## src/rtl/frame_pkg.sv

```systemverilog
// ---------------------------------------------------------------------------
// frame_pkg
// Definitions shared by binary_frame_writer and bit_packer:
//   state_t          - writer state machine encoding (S_IDLE, S_ACTIVE)
//   FRAME_ADDR_W     - width of the image memory byte address
//   FG_COUNT_W       - width of the optional foreground pixel counter
//   bytes_per_frame  - packed bytes in one WIDTH x HEIGHT binary image
//   pixel_bit        - binarization rule (luma at or above level -> 1)
// ---------------------------------------------------------------------------
package frame_pkg;

   typedef enum logic [0:0] {
      S_IDLE   = 1'b0,
      S_ACTIVE = 1'b1
   } state_t;

   localparam int FRAME_ADDR_W = 16;
   localparam int FG_COUNT_W   = 19;

   // Eight binary pixels share one memory byte.
   function automatic int bytes_per_frame(input int width, input int height);
      return (width * height) / 8;
   endfunction

   // A pixel is foreground when its luma reaches the latched level.
   function automatic logic pixel_bit(input logic [7:0] luma, input logic [7:0] level);
      return (luma >= level) ? 1'b1 : 1'b0;
   endfunction

endpackage

```

## src/rtl/bit_packer.sv

```systemverilog
// ---------------------------------------------------------------------------
// bit_packer
// Assembles eight consecutive binary pixels into one byte, LSB first: the
// first bit accepted after a clear lands in bit 0 of the finished byte.
// Ports:
//   clk, reset   - clock, asynchronous active-high reset
//   px_bit       - incoming binary pixel
//   valid        - px_bit is accepted this cycle
//   clear        - drop any partial byte; if valid is also high, px_bit
//                  becomes bit 0 of a fresh byte
//   packed_byte  - registered finished byte (holds until the next byte)
//   byte_valid   - one-cycle pulse, the cycle after the 8th bit is accepted
// ---------------------------------------------------------------------------
module bit_packer
   import frame_pkg::*;
(
   input  logic       clk,
   input  logic       reset,
   input  logic       px_bit,
   input  logic       valid,
   input  logic       clear,
   output logic [7:0] packed_byte,
   output logic       byte_valid
);

   logic [7:0] shift_r;
   logic [2:0] count_r;
   logic [7:0] byte_r;
   logic       byte_valid_r;

   logic [7:0] shift_base_s;
   logic [2:0] count_base_s;
   logic [7:0] shift_next_s;
   logic       done_s;

   // Next shift contents; a clear restarts assembly before this cycle's bit is taken.
   always_comb begin
      shift_base_s = shift_r;
      count_base_s = count_r;
      if (clear) begin
         shift_base_s = 8'h00;
         count_base_s = 3'd0;
      end else begin
         shift_base_s = shift_r;
         count_base_s = count_r;
      end
      // Shifting in from the top leaves the oldest of eight bits in bit 0.
      shift_next_s = {px_bit, shift_base_s[7:1]};
      done_s       = valid && (count_base_s == 3'd7);
   end

   // Shift register, bit counter and registered byte output.
   always_ff @(posedge clk or posedge reset) begin
      if (reset) begin
         shift_r      <= 8'h00;
         count_r      <= 3'd0;
         byte_r       <= 8'h00;
         byte_valid_r <= 1'b0;
      end else begin
         if (valid) begin
            shift_r <= shift_next_s;
            count_r <= count_base_s + 3'd1;
         end else begin
            shift_r <= shift_base_s;
            count_r <= count_base_s;
         end
         if (done_s) begin
            byte_r <= shift_next_s;
         end else begin
            byte_r <= byte_r;
         end
         byte_valid_r <= done_s;
      end
   end

   assign packed_byte = byte_r;
   assign byte_valid  = byte_valid_r;

endmodule

```

## src/rtl/binary_frame_writer.sv

```systemverilog
// ---------------------------------------------------------------------------
// binary_frame_writer
// Thresholds a raster-scanned grayscale stream into a 1-bit image and writes
// it to a byte-wide image memory, eight pixels per byte (lowest x in bit 0).
// Parameters:
//   WIDTH  - pixels per line (multiple of 8)
//   HEIGHT - lines per frame (WIDTH*HEIGHT/8 <= 65536)
// Ports:
//   clk, reset  - clock, asynchronous active-high reset
//   sof         - start of frame, qualified by px_valid, marks pixel (0,0)
//   px_valid    - a pixel is presented this cycle
//   luma        - 8-bit grayscale pixel
//   threshold   - binarization level, latched at each accepted sof
//   wraddress   - memory byte address, y*(WIDTH/8) + x/8
//   data        - packed pixel byte
//   wren        - one-cycle write strobe, the cycle after a byte completes
//   frame_done  - pulses together with the final write of a frame
//   frame_err   - pulses the cycle after a frame is aborted by an early sof
//   fg_count    - (only with BINARY_FRAME_WRITER_STATS_EN defined) number of
//                 foreground pixels in the last completed frame
// Build option: define BINARY_FRAME_WRITER_STATS_EN to add fg_count.
// ---------------------------------------------------------------------------
module binary_frame_writer
   import frame_pkg::*;
#(
   parameter int WIDTH  = 640,
   parameter int HEIGHT = 480
) (
   input  logic                    clk,
   input  logic                    reset,
   input  logic                    sof,
   input  logic                    px_valid,
   input  logic [7:0]              luma,
   input  logic [7:0]              threshold,
   output logic [FRAME_ADDR_W-1:0] wraddress,
   output logic [7:0]              data,
   output logic                    wren,
   output logic                    frame_done,
   output logic                    frame_err
`ifdef BINARY_FRAME_WRITER_STATS_EN
   ,
   output logic [FG_COUNT_W-1:0]   fg_count
`endif
);

   localparam int XW             = (WIDTH  > 1) ? $clog2(WIDTH)  : 1;
   localparam int YW             = (HEIGHT > 1) ? $clog2(HEIGHT) : 1;
   localparam int BYTES_PER_LINE = WIDTH / 8;
   localparam int FRAME_BYTES    = bytes_per_frame(WIDTH, HEIGHT);
   localparam logic [XW-1:0] X_LAST = XW'(WIDTH - 1);

   state_t                  state_r;
   state_t                  state_next_s;
   logic [XW-1:0]           x_r;
   logic [YW-1:0]           y_r;
   logic [XW-1:0]           x_next_s;
   logic [YW-1:0]           y_next_s;
   logic [7:0]              thr_r;
   logic [7:0]              thr_next_s;
   logic [FRAME_ADDR_W-1:0] wraddress_r;
   logic                    frame_done_r;
   logic                    frame_err_r;

   logic                    accept_s;
   logic                    start_s;
   logic                    abort_s;
   logic [XW-1:0]           pos_x_s;
   logic [YW-1:0]           pos_y_s;
   logic [7:0]              thr_eff_s;
   logic                    px_bit_s;
   logic                    byte_end_s;
   logic                    last_s;
   logic [31:0]             byte_idx_s;

   // Pixel acceptance and frame start/abort decode for the current state.
   always_comb begin
      accept_s = 1'b0;
      start_s  = 1'b0;
      abort_s  = 1'b0;
      case (state_r)
         S_IDLE: begin
            // Only a qualified sof opens a frame; other pixels are dropped.
            start_s  = sof && px_valid;
            accept_s = sof && px_valid;
         end
         S_ACTIVE: begin
            accept_s = px_valid;
            start_s  = sof && px_valid;
            abort_s  = sof && px_valid && ((x_r != {XW{1'b0}}) || (y_r != {YW{1'b0}}));
         end
         default: begin
            accept_s = 1'b0;
            start_s  = 1'b0;
            abort_s  = 1'b0;
         end
      endcase
   end

   // Position, binarized bit and byte address of the pixel on the inputs.
   always_comb begin
      if (start_s) begin
         // The sof pixel is (0,0) and already uses the threshold being latched.
         pos_x_s   = {XW{1'b0}};
         pos_y_s   = {YW{1'b0}};
         thr_eff_s = threshold;
      end else begin
         pos_x_s   = x_r;
         pos_y_s   = y_r;
         thr_eff_s = thr_r;
      end
      px_bit_s   = pixel_bit(luma, thr_eff_s);
      byte_end_s = accept_s && (pos_x_s[2:0] == 3'b111);
      byte_idx_s = 32'(pos_y_s) * 32'(BYTES_PER_LINE) + 32'(pos_x_s >> 3);
      // The frame ends with the byte that holds pixel (WIDTH-1, HEIGHT-1).
      last_s     = byte_end_s && (byte_idx_s == 32'(FRAME_BYTES - 1));
   end

   // Next state, raster position and latched threshold.
   always_comb begin
      state_next_s = state_r;
      x_next_s     = x_r;
      y_next_s     = y_r;
      thr_next_s   = thr_r;
      if (start_s) begin
         thr_next_s = threshold;
      end else begin
         thr_next_s = thr_r;
      end
      if (accept_s) begin
         if (last_s) begin
            state_next_s = S_IDLE;
            x_next_s     = {XW{1'b0}};
            y_next_s     = {YW{1'b0}};
         end else if (pos_x_s == X_LAST) begin
            state_next_s = S_ACTIVE;
            x_next_s     = {XW{1'b0}};
            y_next_s     = pos_y_s + YW'(1'b1);
         end else begin
            state_next_s = S_ACTIVE;
            x_next_s     = pos_x_s + XW'(1'b1);
            y_next_s     = pos_y_s;
         end
      end else begin
         state_next_s = state_r;
         x_next_s     = x_r;
         y_next_s     = y_r;
      end
   end

   // State, position, threshold and registered address/status outputs.
   always_ff @(posedge clk or posedge reset) begin
      if (reset) begin
         state_r      <= S_IDLE;
         x_r          <= {XW{1'b0}};
         y_r          <= {YW{1'b0}};
         thr_r        <= 8'h00;
         wraddress_r  <= {FRAME_ADDR_W{1'b0}};
         frame_done_r <= 1'b0;
         frame_err_r  <= 1'b0;
      end else begin
         state_r <= state_next_s;
         x_r     <= x_next_s;
         y_r     <= y_next_s;
         thr_r   <= thr_next_s;
         if (byte_end_s) begin
            // Address is captured with the 8th bit so it aligns with wren.
            wraddress_r <= FRAME_ADDR_W'(byte_idx_s);
         end else begin
            wraddress_r <= wraddress_r;
         end
         frame_done_r <= last_s;
         frame_err_r  <= abort_s;
      end
   end

   // A new frame (normal or abort) clears any partial byte before packing.
   bit_packer u_bit_packer (
      .clk         (clk),
      .reset       (reset),
      .px_bit      (px_bit_s),
      .valid       (accept_s),
      .clear       (start_s),
      .packed_byte (data),
      .byte_valid  (wren)
   );

   assign wraddress  = wraddress_r;
   assign frame_done = frame_done_r;
   assign frame_err  = frame_err_r;

`ifdef BINARY_FRAME_WRITER_STATS_EN
   logic [FG_COUNT_W-1:0] fg_acc_r;
   logic [FG_COUNT_W-1:0] fg_count_r;
   logic [FG_COUNT_W-1:0] fg_base_s;
   logic [FG_COUNT_W-1:0] fg_sum_s;

   // Running foreground count; a frame start discards the previous tally.
   always_comb begin
      if (start_s) begin
         fg_base_s = {FG_COUNT_W{1'b0}};
      end else begin
         fg_base_s = fg_acc_r;
      end
      fg_sum_s = fg_base_s + {{(FG_COUNT_W-1){1'b0}}, px_bit_s};
   end

   // Accumulator and published count; publishing only on the last pixel
   // keeps aborted frames from touching fg_count.
   always_ff @(posedge clk or posedge reset) begin
      if (reset) begin
         fg_acc_r   <= {FG_COUNT_W{1'b0}};
         fg_count_r <= {FG_COUNT_W{1'b0}};
      end else begin
         if (accept_s) begin
            fg_acc_r <= fg_sum_s;
         end else begin
            fg_acc_r <= fg_acc_r;
         end
         if (last_s) begin
            fg_count_r <= fg_sum_s;
         end else begin
            fg_count_r <= fg_count_r;
         end
      end
   end

   assign fg_count = fg_count_r;
`endif

endmodule

```

## config.mk

```make
export PLATFORM = asap7
export DESIGN_NAME = binary_frame_writer
export DESIGN_NICKNAME = d
export VERILOG_FILES = /design/src/rtl/frame_pkg.sv /design/src/rtl/bit_packer.sv /design/src/rtl/binary_frame_writer.sv
export SDC_FILE = /design/constraint.sdc
export NUM_CORES = 1
export LEC_CHECK = 0
export BUFFER_PORTS_ARGS = -buffer_cell BUFx2_ASAP7_75t_R
export CORE_MARGIN = 2.5
export CORE_UTILIZATION = 50
export CORNER = BC
export CTS_CLUSTER_SIZE = 8
export DETAILED_ROUTE_END_ITERATION = 10
export GPL_TIMING_DRIVEN = 0
export MAX_ROUTING_LAYER = M5
export PLACE_DENSITY_LB_ADDON = 0.08
export SKIP_LAST_GASP = 1
export SYNTH_ARGS = -nofsm -noshare
export SYNTH_HDL_FRONTEND = slang
export SYNTH_HIERARCHICAL = 1
export SYNTH_MINIMUM_KEEP_SIZE = 0
export SYNTH_SLANG_ARGS = --single-unit
```

## constraint.sdc

```tcl
# times in ps, capacitances in fF
create_clock -name clk -period 881 [get_ports clk]
set_input_delay 132.15 -clock clk [delete_from_list [all_inputs] [get_ports clk]]
set_output_delay 132.15 -clock clk [all_outputs]
set_load 2 [all_outputs]
```

==> Word level (Yosys, flattened, before mapping) <==
Cells that the tools add are included.
{ "op_classes": {"n_reduce_logical": 8, "n_lt_le_gt_ge": 1, "bitwise": 1, "n_eq_ne": 4, "n_mul": 1, "muxes": 15, "n_addsub": 4} }
{ "op_table": {"columns": ["cell", "n"], "rows": [
  ["10-bit 2-to-1 mux", 3],
  ["9-bit 2-to-1 mux", 3],
  ["8-bit 2-to-1 mux", 3],
  ["16-bit by 7-bit adder with 17-bit output", 1],
  ["17-bit by 16-bit == test with 1-bit output, second input constant", 1],
  ["9-bit by 3-bit multiplier with 12-bit output, second input constant", 1],
  ["10-bit by 1-bit adder with 10-bit output, second input constant", 1],
  ["10-bit == test, second input constant", 1],
  ["10-bit nonzero test", 1],
  ["9-bit by 1-bit adder with 9-bit output, second input constant", 1],
  ["9-bit nonzero test", 1],
  ["8-bit >= comparator", 1],
  ["3-bit == test, second input constant", 2],
  ["3-bit 2-to-1 mux", 2],
  ["1-bit logical AND", 5],
  ["3-bit by 1-bit adder with 3-bit output, second input constant", 1],
  ["1-bit 2-to-1 mux", 3],
  ["1-bit one-hot mux with 2 select lines", 1],
  ["1-bit logical OR", 1],
  ["1-bit inverter", 1]
]} }
{ "word_totals": {"output_inout_bits": 27, "elab_cells": 45, "reg_bits": 65, "inputBits": 20} }

==> Longest topological paths before layout <==
Gate-level depths: netlist (run 1).
{ "depth": {"word_depth": 7, "depth_mapped": 21, "mapped_depth_nobuf": 19} }

==> By module <==
The synthesis (run 1) kept the hierarchy.
{ "by_module_without_submodules": {"columns": ["mod", "area_per_inst_um2", "n_inst", "seq_area_each_um2", "cells_per_inst"], "rows": [
  ["binary_frame_writer", 48.449, 1, 17.438, 369],
  ["bit_packer", 13.253, 1, 7.203, 87]
]} }

==> Worst setup path after synthesis (run 1) <==
Ideal clock, no wire load.
{ "synth_timing": {"kind": "input-to-reg", "start": "input sof", "end": "register y_r[8]", "slack_ps": 330.1, "setup_time_ps": 6.7, "arrival_time_ps": 544.2, "path_stages": 19, "t_required_ps": 874.3, "path_buffers": 5, "path_cell_list": "NAND2x2 BUFx2 BUFx2 BUFx2 BUFx2 AND2x2 FAx1 INVx1 AND3x1 NAND2x1 FAx1 INVx1 AND4x1 AND4x1 AND5x1 AND4x1 BUFx3 OA211x2 NOR2x2"} }
{ "synth_via": {"elab_chain_len": 7} }
{ "synth_rtl": {"columns": ["item", "line_no", "source"], "rows": [
  ["from (decl)", "binary_frame_writer.sv:31", "input logic sof,"],
  ["1-bit logical AND (*)", "binary_frame_writer.sv:83, binary_frame_writer.sv:88", null],
  ["9-bit 2-to-1 mux", "binary_frame_writer.sv:101", "if (start_s) begin"],
  ["9-bit by 3-bit multiplier with 12-bit output", "binary_frame_writer.sv:113", "byte_idx_s = 32'(pos_y_s) * 32'(BYTES_PER_LINE) + 32'(pos_x_s >> 3);"],
  ["16-bit by 7-bit adder with 17-bit output (*)", "binary_frame_writer.sv:113", null],
  ["via byte_idx_s[14]", "binary_frame_writer.sv:73", "logic [31:0] byte_idx_s;"],
  ["17-bit by 16-bit == test with 1-bit output (*)", "binary_frame_writer.sv:115", "last_s = byte_end_s && (byte_idx_s == 32'(FRAME_BYTES - 1));"],
  ["1-bit logical AND (*)", "binary_frame_writer.sv:115", null],
  ["via last_s", "binary_frame_writer.sv:72", "logic last_s;"],
  ["9-bit 2-to-1 mux (*)", "binary_frame_writer.sv:130", "if (last_s) begin"],
  ["to (signal assigned)", "binary_frame_writer.sv:155", "y_r <= {YW{1'b0}};"],
  ["to (signal assigned)", "binary_frame_writer.sv:163", "y_r <= y_next_s;"],
  ["to (decl)", "binary_frame_writer.sv:55", "logic [YW-1:0] y_r;"]
]} }
Mark *: on every way through the listed nets, which the timed path passes. The rest lies on a longest branch.
A chain may end at the register's enable or synchronous reset.

==> Worst setup path after layout (run 1) <==
{ "layout_timing": {"start": "input px_valid", "end": "register y_r[8]"} }
{ "layout_via": {"elab_chain_len": 7} }
{ "layout_rtl": {"columns": ["item", "line_no", "source"], "rows": [
  ["from (decl)", "binary_frame_writer.sv:32", "input logic px_valid,"],
  ["1-bit logical AND (*)", "binary_frame_writer.sv:83, binary_frame_writer.sv:88", null],
  ["9-bit 2-to-1 mux", "binary_frame_writer.sv:101", null],
  ["9-bit by 3-bit multiplier with 12-bit output", "binary_frame_writer.sv:113", null],
  ["16-bit by 7-bit adder with 17-bit output (*)", "binary_frame_writer.sv:113", null],
  ["via byte_idx_s[14]", "binary_frame_writer.sv:73", null],
  ["17-bit by 16-bit == test with 1-bit output (*)", "binary_frame_writer.sv:115", null],
  ["1-bit logical AND (*)", "binary_frame_writer.sv:115", null],
  ["via last_s", "binary_frame_writer.sv:72", null],
  ["9-bit 2-to-1 mux (*)", "binary_frame_writer.sv:130", null]
]} }
Marked as above.

==> run metrics, run 1 <==
pwr/cell area=5397 nW/um^2; Max IR drop VDD=2.977 mV; dpl cells=647; vias per cell=6.579; Initial DRC Count=106; Syn Inst Count=456; CTS tree=done; height of the die=16.11 um; vias in the first global route=4063; Max Cap Viol=0; ratio of cells with drive above 1 in the final layout=35.22%; IO Pins=47; critical path class=input pin to register; Post-DP HPWL=951.9 um; Die Area=259.5 sq um; first-pass GRT wire length=1995 um; Residual DRC=0; commonest cells after routing, fill and taps aside=70 x BUFx2, 69 x INVx1, 65 x DFFASRHQNx1, 65 x TIEHIx1, 33 x AO21x1; Root Buffer=BUFx4; postcts setup bufs=0; Sequential Power Share=38.0%; Pint=0.2630 mW; minimum clock period=582.3 ps; period utilization=66.09%; Worst Hold Class=register to register; H-tree depth=3; Std-Cell Rows=40; Mapped Area=61.70 sq um; Slew @ Worst Pin=119.0 ps; wire per inst=1.866 um; flop and latch count out of synthesis=65; status=finished clean; GP Congestion=0.5935; setup tns final=0 ps; net switching power=0.1294 mW; Worst-Skew Late Latency=46 ps; Fin Hold WS=42.27 ps; Mean Syn Cell Area=0.1353 sq um; largest net degree at the start of global routing=21; hold buffers post-CTS=0; clk_skew=3.413 ps; CTS resizes=0; Area Growth Syn to Fin=17.84%; Primary FF master, synth=DFFASRHQNx1; CP Capture Type=register; Starting Density=51.61%; Synth top area share=39.93%; DP Worst Slack=255.5 ps; clock-pin slew on the worst setup and hold paths=17 ps; clock group share of total power=25.0%; most common cell after layout, fill and taps aside=BUFx2; Final nets=601; combinational share of power=37.0%; Post-DP Area=70.67 sq um; antenna-violating nets left=0; Seq/Total Area, Yosys=39.93%; P_leak=38.54 nW; area leader, netlist=DFFASRHQNx1; Final Cell Area=72.71 sq um; Vias=4355; n_diodes=0; DIE WIDTH=16.11 um; Final Non-Filler Cells=662; share of flip-flops with an asynchronous set or reset=100.0%; Net Sw Frac=32.97%; Slew Viols, Final=0; CP startpoint kind=input pin; RSZ-0062 raised after global routing=false; CTS sink cnt=65; final setup fails=0; number of buffers created by CTS=9; port bufs=46; Worst Path Max Fanout=10; Relative slew margins=62.81%; Worst Setup Slack, final=298.7 ps; Post-Route WL=1235 um; Worst Path Required=921 ps; fmax=1.717 GHz; Unique masters post-synth=40; Core Footprint=119.6 sq um; clock tree buffer depth=2; top post-synthesis cells by area=DFFASRHQNx1 40%, XNOR2x2 5.5%, OA21x2 5.0%; Yosys Warn Count=33; total track usage=7.528%; Crit path arrival time=622 ps; Overflow after GRT=0; TritonRoute pass-1 iters=4; Hold Vio Cnt, Final=0
sequential cells by signal, indices dropped and copies added (netlist names):
register                  cells
u_bit_packer/shift_r          7
u_bit_packer/packed_byte      8
wraddress                    16
frame_done                    1
u_bit_packer/byte_valid       1
frame_err                     1
x_r                          10
u_bit_packer/count_r          3
state_r                       1
thr_r                         8
y_r                           9
worst paths after layout:
kind                       startpoint          to  slack [ps]  cells past startpoint
max in group asynchronous       reset      y_r[7]         710                      4
max                          px_valid      y_r[8]         299                     20
min in group asynchronous       reset  frame_done         100                      2
max reg2reg                    y_r[2]      y_r[8]         362                     20
min                           state_r     state_r          42                      1
min reg2reg                   state_r     state_r          42                      1
area by class of cell:
cell class	instances	area [sq um]
fillers	671	46.85
multi-input cells	285	31.11
flip-flops and latches	65	24.64
repair buffers	48	3.878
inverters	72	3.237
tie cells	65	2.843
plain buffers	32	2.624
well taps	80	2.333
clock buffers	13	1.852
clock inverters	2	0.1895
synth_stat cells, drive strengths merged, types with 8 or more instances:
cell type  instances
INV               72
DFFASRHQN         65
AO21              33
BUF               32
NAND2             32
OA21              30
NOR2              26
OR3               23
XNOR2             21
OA211             16
AND3              12
OR2               10
AND2               9
AND4               9
OR4                9
OAI21              8
OR5                8
through the flow:
step	total power, mW	utilization [%]
5_1_grt	0.4075	60.82
3_5_place_dp	0.2987	59.11
3_3_place_gp	0.2966	58.67
6_report	0.3924	60.82
4_1_cts	0.3960	60.82
2_1_floorplan	0.2620	-
cell families after synthesis:
logic type / share of synthesized area [%]
compound gates: 18.71
xor+xnor: 7.278
fa+ha+maj: 2.056
buf+inv: 9.499
flops: 39.93
other cells: 0.1418
simple gates: 22.38
worst max-delay path, cell delays in order:
cell     delay [ps]
BUFx2            19
NAND2x2          20
BUFx2            31
BUFx2            31
BUFx2            30
BUFx2            32
AND2x2           20
FAx1             44
INVx1            15
AND3x1           24
NAND2x1          12
FAx1             40
INVx1            11
AND4x1           22
AND4x1           22
AND5x1           30
AND4x1           23
BUFx3            19
OA211x2          25
NOR2x2            7
per-layer routing:
metal	vias up	wire length [um]	global-route usage, %
M1	1692	-	-
M2	2422	490	13.11
M3	213	577	11.10
M4	28	118	2.070
M5	0	48	1.985
M6	0	0	-
M7	-	0	-
power by group through the flow:
| stage | logic, mW | clock network (mW) | registers [mW] |
|---|---|---|---|
| 2_1_floorplan | 0.112 | 0 | 0.150 |
| 3_3_place_gp | 0.145 | 0 | 0.152 |
| 3_5_place_dp | 0.147 | 0 | 0.152 |
| 4_1_cts | 0.147 | 0.0994 | 0.149 |
| 5_1_grt | 0.154 | 0.103 | 0.151 |
| 6_report | 0.145 | 0.0981 | 0.149 |
Power figures use the tool's default switching activity.
==> run 2, diff against run 1 <==
Settings changed: ABC_AREA set to 1.
Clock period 881 ps to 560 ps, I/O delays scaled along.
==> run 2 against run 1 <==
Net effect: sequential share of layout area is 1.2 points lower; register-to-register slack got worse by 300 ps; total power grew 38%; flip-flop and latch count did not move; hold slack got worse by 2.6 ps; via count decreased by 5.8%; synthesized cell count up 3.5%; worst setup slack worse by 250 ps; cell area increased by 3.7%; non-clock buffer count is 20 lower; clock skew down 0.14 ps; critical path type unchanged; largest power group unchanged; highest routed layer unchanged.
==> run metrics, run 2 <==
Initial DRC Count=102; Post-Route WL=1166 um; Worst Reg-to-Reg Cells=20; ratio of cells with drive above 1 in the final layout=26.71%; Overflow after GRT=0; hold buffers post-CTS=0; Final nets=617; Worst Path Max Fanout=10; CTS sink cnt=65; Hold Vio Cnt, Final=0; CTS tree=done; Std-Cell Rows=41; RSZ-0062 raised after global routing=false; top-count cell post-synth=INVx1; Max IR drop VDD=6.033 mV; CP startpoint kind=input pin; vias per cell=6.023; vias in the first global route=3928; Worst Path Required=600 ps; overall power=0.5426 mW; TritonRoute pass-1 iters=3; antenna-violating nets left=0; M2 WL=508 um; IO Pins=47; pwr/cell area=7192 nW/um^2; commonest cells after routing, fill and taps aside=84 x INVx1, 65 x DFFASRHQNx1, 65 x TIEHIx1; Residual DRC=0; wire per inst=1.712 um; most common cell after layout, fill and taps aside=INVx1; setup tns final=0 ps; Starting Density=51.52%; Crit path max-delay family=adder cells; Detail Route M3 WL=503 um; crit path cell chain=BUFx2 -> BUFx12f -> AOI21x1 -> XOR2x1 -> XOR2x1 -> NAND2x1 -> OAI21x1 -> MAJx2 -> FAx1 -> INVx1 -> AND3x1 -> INVx2 -> FAx1 -> INVx1 -> AND3x1 -> AND3x1 -> AND3x1 -> OAI21x1 -> NOR2x1 -> NAND2x1 -> OAI21x1 -> OAI21x1; max reg flops=16; Unique masters post-synth=40; r2r setup slk=62 ps; GP Congestion=0.5995; height of the die=16.35 um; Max Cap Viol=0; Core Footprint=124.9 sq um; WP depth=22; Crit path arrival time=551 ps; clock tree buffer depth=2; postcts setup bufs=0; n_diodes=0; FF-to-FF End=state_r; clk_skew=3.268 ps; port bufs=46; Final Non-Filler Cells=681; critical path class=input pin to register; Mapped Area=64.37 sq um; largest net degree at the start of global routing=20; CP Capture Type=register; Vias=4102; period utilization=91.27%; P_leak=38.56 nW; Fin Hold WS=39.70 ps; Worst-Skew Late Latency=47 ps; Buf+Inv Stages, Crit Path=5; commonest cells in the netlist=84 x INVx1, 65 x DFFASRHQNx1, 51 x NOR2x1; total track usage=7.179%; status=finished clean; Slew @ Worst Pin=116.8 ps; Syn Inst Count=472; first-pass GRT wire length=1912 um; CTS resizes=0; Reg2Reg Launch Point=y_r[5]; Slew Viols, Final=0; top post-synthesis cells by area=DFFASRHQNx1 38%, NOR2x1 6.9%, XOR2x2 6.0%; Relative slew margins=63.50%; dpl cells=665; Worst Hold Class=register to register; Seq/Total Area, Yosys=38.28%; Synth top area share=38.28%; Root Buffer=BUFx4; Die Area=267.2 sq um; share of flip-flops with an asynchronous set or reset=100.0%; flop and latch count out of synthesis=65; final setup fails=0; crit path to=state_r; minimum clock period=511.1 ps; slowest stage delay, CP=58 ps; Area Growth Syn to Fin=17.19%; worst setup path startpoint=sof; clock-pin slew on the worst setup and hold paths=15 ps; Mean Syn Cell Area=0.1364 sq um; Yosys Warn Count=33; Primary FF master, synth=DFFASRHQNx1; DIE WIDTH=16.35 um; number of buffers created by CTS=9; M4 WL post-DR=113 um; H-tree depth=3; Max stage delay cell, worst path=FAx1; fmax=1.957 GHz; area leader, netlist=DFFASRHQNx1; Post-DP HPWL=957.1 um
run 2: cell types whose count changed in the layout (fill, tap and decap cells not counted), moves of 9 or more:
cell | previous run | this run
NOR2x1 | 25 | 51
AOI21x1 | 3 | 26
OR3x1 | 23 | 0
OA21x2 | 30 | 9
XOR2x2 | 7 | 24
BUFx2 | 70 | 54
INVx1 | 69 | 84
OA211x2 | 16 | 1
NOR3x1 | 0 | 12
OAI21x1 | 8 | 17
XNOR2x2 | 21 | 12
run 2: layer usage:
layer  global-route usage (%)  vias to the layer above  share of wire (%)
M1                          -                     1657                  -
M2                      13.63                     2267                 44
M3                      9.539                      149                 43
M4                      2.147                       29                9.7
M5                      1.827                        0                3.5
M6                          -                        0                  0
M7                          -                        -                  0
run 2: stage by stage:
stage | setup WS [ps] | area [sq um] | utilization (%)
final | 48.90 | 75.44 | 60.38
after floorplan | 75.92 | 67.13 | -
after global routing | 34.62 | 75.44 | 60.38
after CTS | 52.91 | 75.44 | 60.38
after detailed placement | 3.742 | 73.34 | 58.70
after global placement | 9.382 | 72.87 | 58.33
run 2: cells by family after synthesis:
group,share of synthesized area [%]
other,0.1359
AND/OR/NAND/NOR,25.46
buffers and inverters,8.131
flip-flops,38.28
XOR/XNOR,10.06
AO/OA/AOI/OAI,16.58
adder cells (fa/ha/maj),1.359
run 2: cell type report:
cell class              count  area [sq um]
clock inverters             2        0.1750
clock buffers              14         1.925
plain buffers              12         1.298
well taps                  82         2.391
repair buffers             48         3.820
tie cells                  65         2.843
inverters                  88         3.937
flip-flops and latches     65         24.64
fillers                   700         49.50
multi-input cells         305         34.41
run 2: power breakdown:
| group | switching [mW] | internal, mW | total, mW |
|---|---|---|---|
| Sequential | 0.0194 | 0.183 | 0.203 |
| Clock | 0.0653 | 0.0906 | 0.156 |
| Combinational | 0.106 | 0.0776 | 0.184 |
run 2: worst min path at each step:
stage	to	slack, ps	cells past startpoint	startpoint
after floorplan	wraddress[8]	38	1	wraddress[8]
after global placement	wraddress[8]	39	1	wraddress[8]
after detailed placement	wraddress[8]	40	1	wraddress[8]
after CTS	wraddress[8]	40	1	wraddress[8]
after global routing	wraddress[8]	42	1	wraddress[8]
final	wraddress[8]	40	1	wraddress[8]
==> run 3, diff against run 2 <==
Settings changed: CORE_ASPECT_RATIO set to 0.7, CTS_BUF_LIST set to BUFx2_ASAP7_75t_R BUFx4_ASAP7_75t_R BUFx8_ASAP7_75t_R.
==> run 3 against run 2 <==
Net effect: first-iteration DRC count shrank 25%; worst setup slack better by 15 ps; flip-flop and latch count unchanged.
==> run metrics, run 3 (synthesis gave the netlist of run 2 again) <==
status=finished clean; clk_skew=3.059 ps; crit path cell chain=BUFx2 -> BUFx12f -> AOI21x1 -> XOR2x1 -> XOR2x1 -> NAND2x1 -> OAI21x1 -> MAJx2 -> FAx1 -> INVx1 -> AND3x1 -> INVx2 -> FAx1 -> INVx1 -> AND3x1 -> AND3x1 -> AND3x1 -> OAI21x1 -> NOR2x1 -> NAND2x1 -> OAI21x1 -> OAI21x1; combinational share of power=36.6%; Std-Cell Rows=34; wire per inst=1.852 um; Max Cap Viol=0; Vias=4226; pwr/cell area=6793 nW/um^2; Final nets=617; setup tns final=0 ps; crit path to=state_r; ratio of cells with drive above 1 in the final layout=26.71%; antenna-violating nets left=0; critical path class=input pin to register; Root Buffer=BUFx4; H-tree depth=3; clock tree buffer depth=2; max reg flops=16; Net Sw Frac=38.01%; CP startpoint kind=input pin; CP Capture Type=register; slowest stage delay, CP=50 ps; port bufs=46; IO Pins=47; Crit path arrival time=535 ps; vias per cell=6.336; worst setup path startpoint=sof; Max IR drop VDD=1.792 mV; clock-pin slew on the worst setup and hold paths=17 ps; Hold Vio Cnt, Final=0; WP depth=22; Overflow after GRT=0; height of the die=14.49 um; GP Congestion=0.6025; FF-to-FF End=state_r; CTS tree=done; Post-DP HPWL=992.2 um; postcts setup bufs=0; Die Area=269.0 sq um; number of buffers created by CTS=9; Sequential Power Share=40.0%; RSZ-0062 raised after global routing=false; DIE WIDTH=18.56 um; Slew @ Worst Pin=118.2 ps; Reg2Reg Launch Point=y_r[6]; largest net degree at the start of global routing=23; fmax=2.017 GHz; Area Growth Syn to Fin=15.85%; Post-Route WL=1235 um; n_diodes=0; total track usage=7.436%; P_leak=38.05 nW; most common cell after layout, fill and taps aside=INVx1; Max stage delay cell, worst path=FAx1; Residual DRC=0; Relative slew margins=63.07%; Worst Reg-to-Reg Cells=20; Initial DRC Count=76; hold buffers post-CTS=0; net switching power=0.1926 mW; Final Util=60.18%; first-pass GRT wire length=1993 um; Crit path max-delay family=adder cells; Worst Path Max Fanout=10; Worst Hold Class=register to register; CTS sink cnt=65; final setup fails=0; r2r setup slk=75 ps; Core Footprint=123.9 sq um; Buf+Inv Stages, Crit Path=5; Worst-Skew Late Latency=46 ps; period utilization=88.54%; Worst Path Required=599 ps; Fill cells=680; clock group share of total power=23.4%; Slew Viols, Final=0; CTS resizes=0; commonest cells after routing, fill and taps aside=84 x INVx1, 65 x DFFASRHQNx1, 65 x TIEHIx1; Pint=0.3140 mW; minimum clock period=495.8 ps; TritonRoute pass-1 iters=2; Starting Density=51.94%; vias in the first global route=3859
-- run 3: cell types whose count changed in the layout (fill, tap and decap cells not counted), sizes merged --
cell / change
BUF: -3
INV: +3
-- run 3: layer usage --
layer  routed length (um)  GRT usage (%)  vias to the layer above  part of all wire (%)
M7                      0              -                        -                     0
M6                      0              -                        0                     0
M5                     30          1.271                        0                   2.4
M4                    123          2.236                       25                    10
M3                    509          9.299                      219                    41
M2                    572          15.27                     2324                    46
M1                      -              -                     1658                     -
-- run 3: worst min-delay path by stage --
stage            startpoint           end  slack (ps)  depth (start not counted)
2_1_floorplan  wraddress[8]  wraddress[8]          38                          1
3_3_place_gp   wraddress[8]  wraddress[8]          39                          1
3_5_place_dp   wraddress[8]  wraddress[8]          41                          1
4_1_cts        wraddress[8]  wraddress[8]          41                          1
5_1_grt        wraddress[8]  wraddress[8]          42                          1
6_report       wraddress[8]  wraddress[8]          40                          1
-- run 3: layout make-up --
| type | count | area, sq um | share of cell area (%) |
|---|---|---|---|
| Buffer | 12 | 1.298 | 1.740 |
| Clock buffer | 11 | 1.166 | 1.564 |
| Clock inverter | 5 | 0.3645 | 0.4888 |
| Inverter | 88 | 3.937 | 5.279 |
| Multi-Input combinational cell | 305 | 34.41 | 46.14 |
| Sequential cell | 65 | 24.64 | 33.04 |
| Tap cell | 68 | 1.983 | 2.659 |
| Tie cell | 65 | 2.843 | 3.812 |
| Timing Repair Buffer | 48 | 3.937 | 5.279 |
-- run 3: through the flow --
| stage | power [mW] | worst slack, ps | hold slack, ps | area (sq um) | instances |
|---|---|---|---|---|---|
| 6_report | 0.5066 | 64.19 | 40.24 | 74.58 | 667 |
| 5_1_grt | 0.5280 | 42.03 | 42.06 | 74.58 | 667 |
| 4_1_cts | 0.5121 | 63.73 | 40.95 | 74.58 | 667 |
| 3_5_place_dp | 0.3943 | 15.46 | 40.78 | 73.05 | 651 |
| 3_3_place_gp | 0.3908 | 18.30 | 39.49 | 72.46 | 649 |
| 2_1_floorplan | 0.3489 | 75.92 | 38.00 | 67.13 | 535 |
-- run 3: power groups by stage --
| stage | combinational [mW] | sequential, mW | clock (mW) |
|---|---|---|---|
| CTS | 0.188 | 0.203 | 0.121 |
| finish | 0.185 | 0.203 | 0.119 |
| detailed placement | 0.188 | 0.207 | 0 |
| global placement | 0.184 | 0.206 | 0 |
| global route | 0.197 | 0.205 | 0.126 |
| floorplan | 0.144 | 0.205 | 0 |
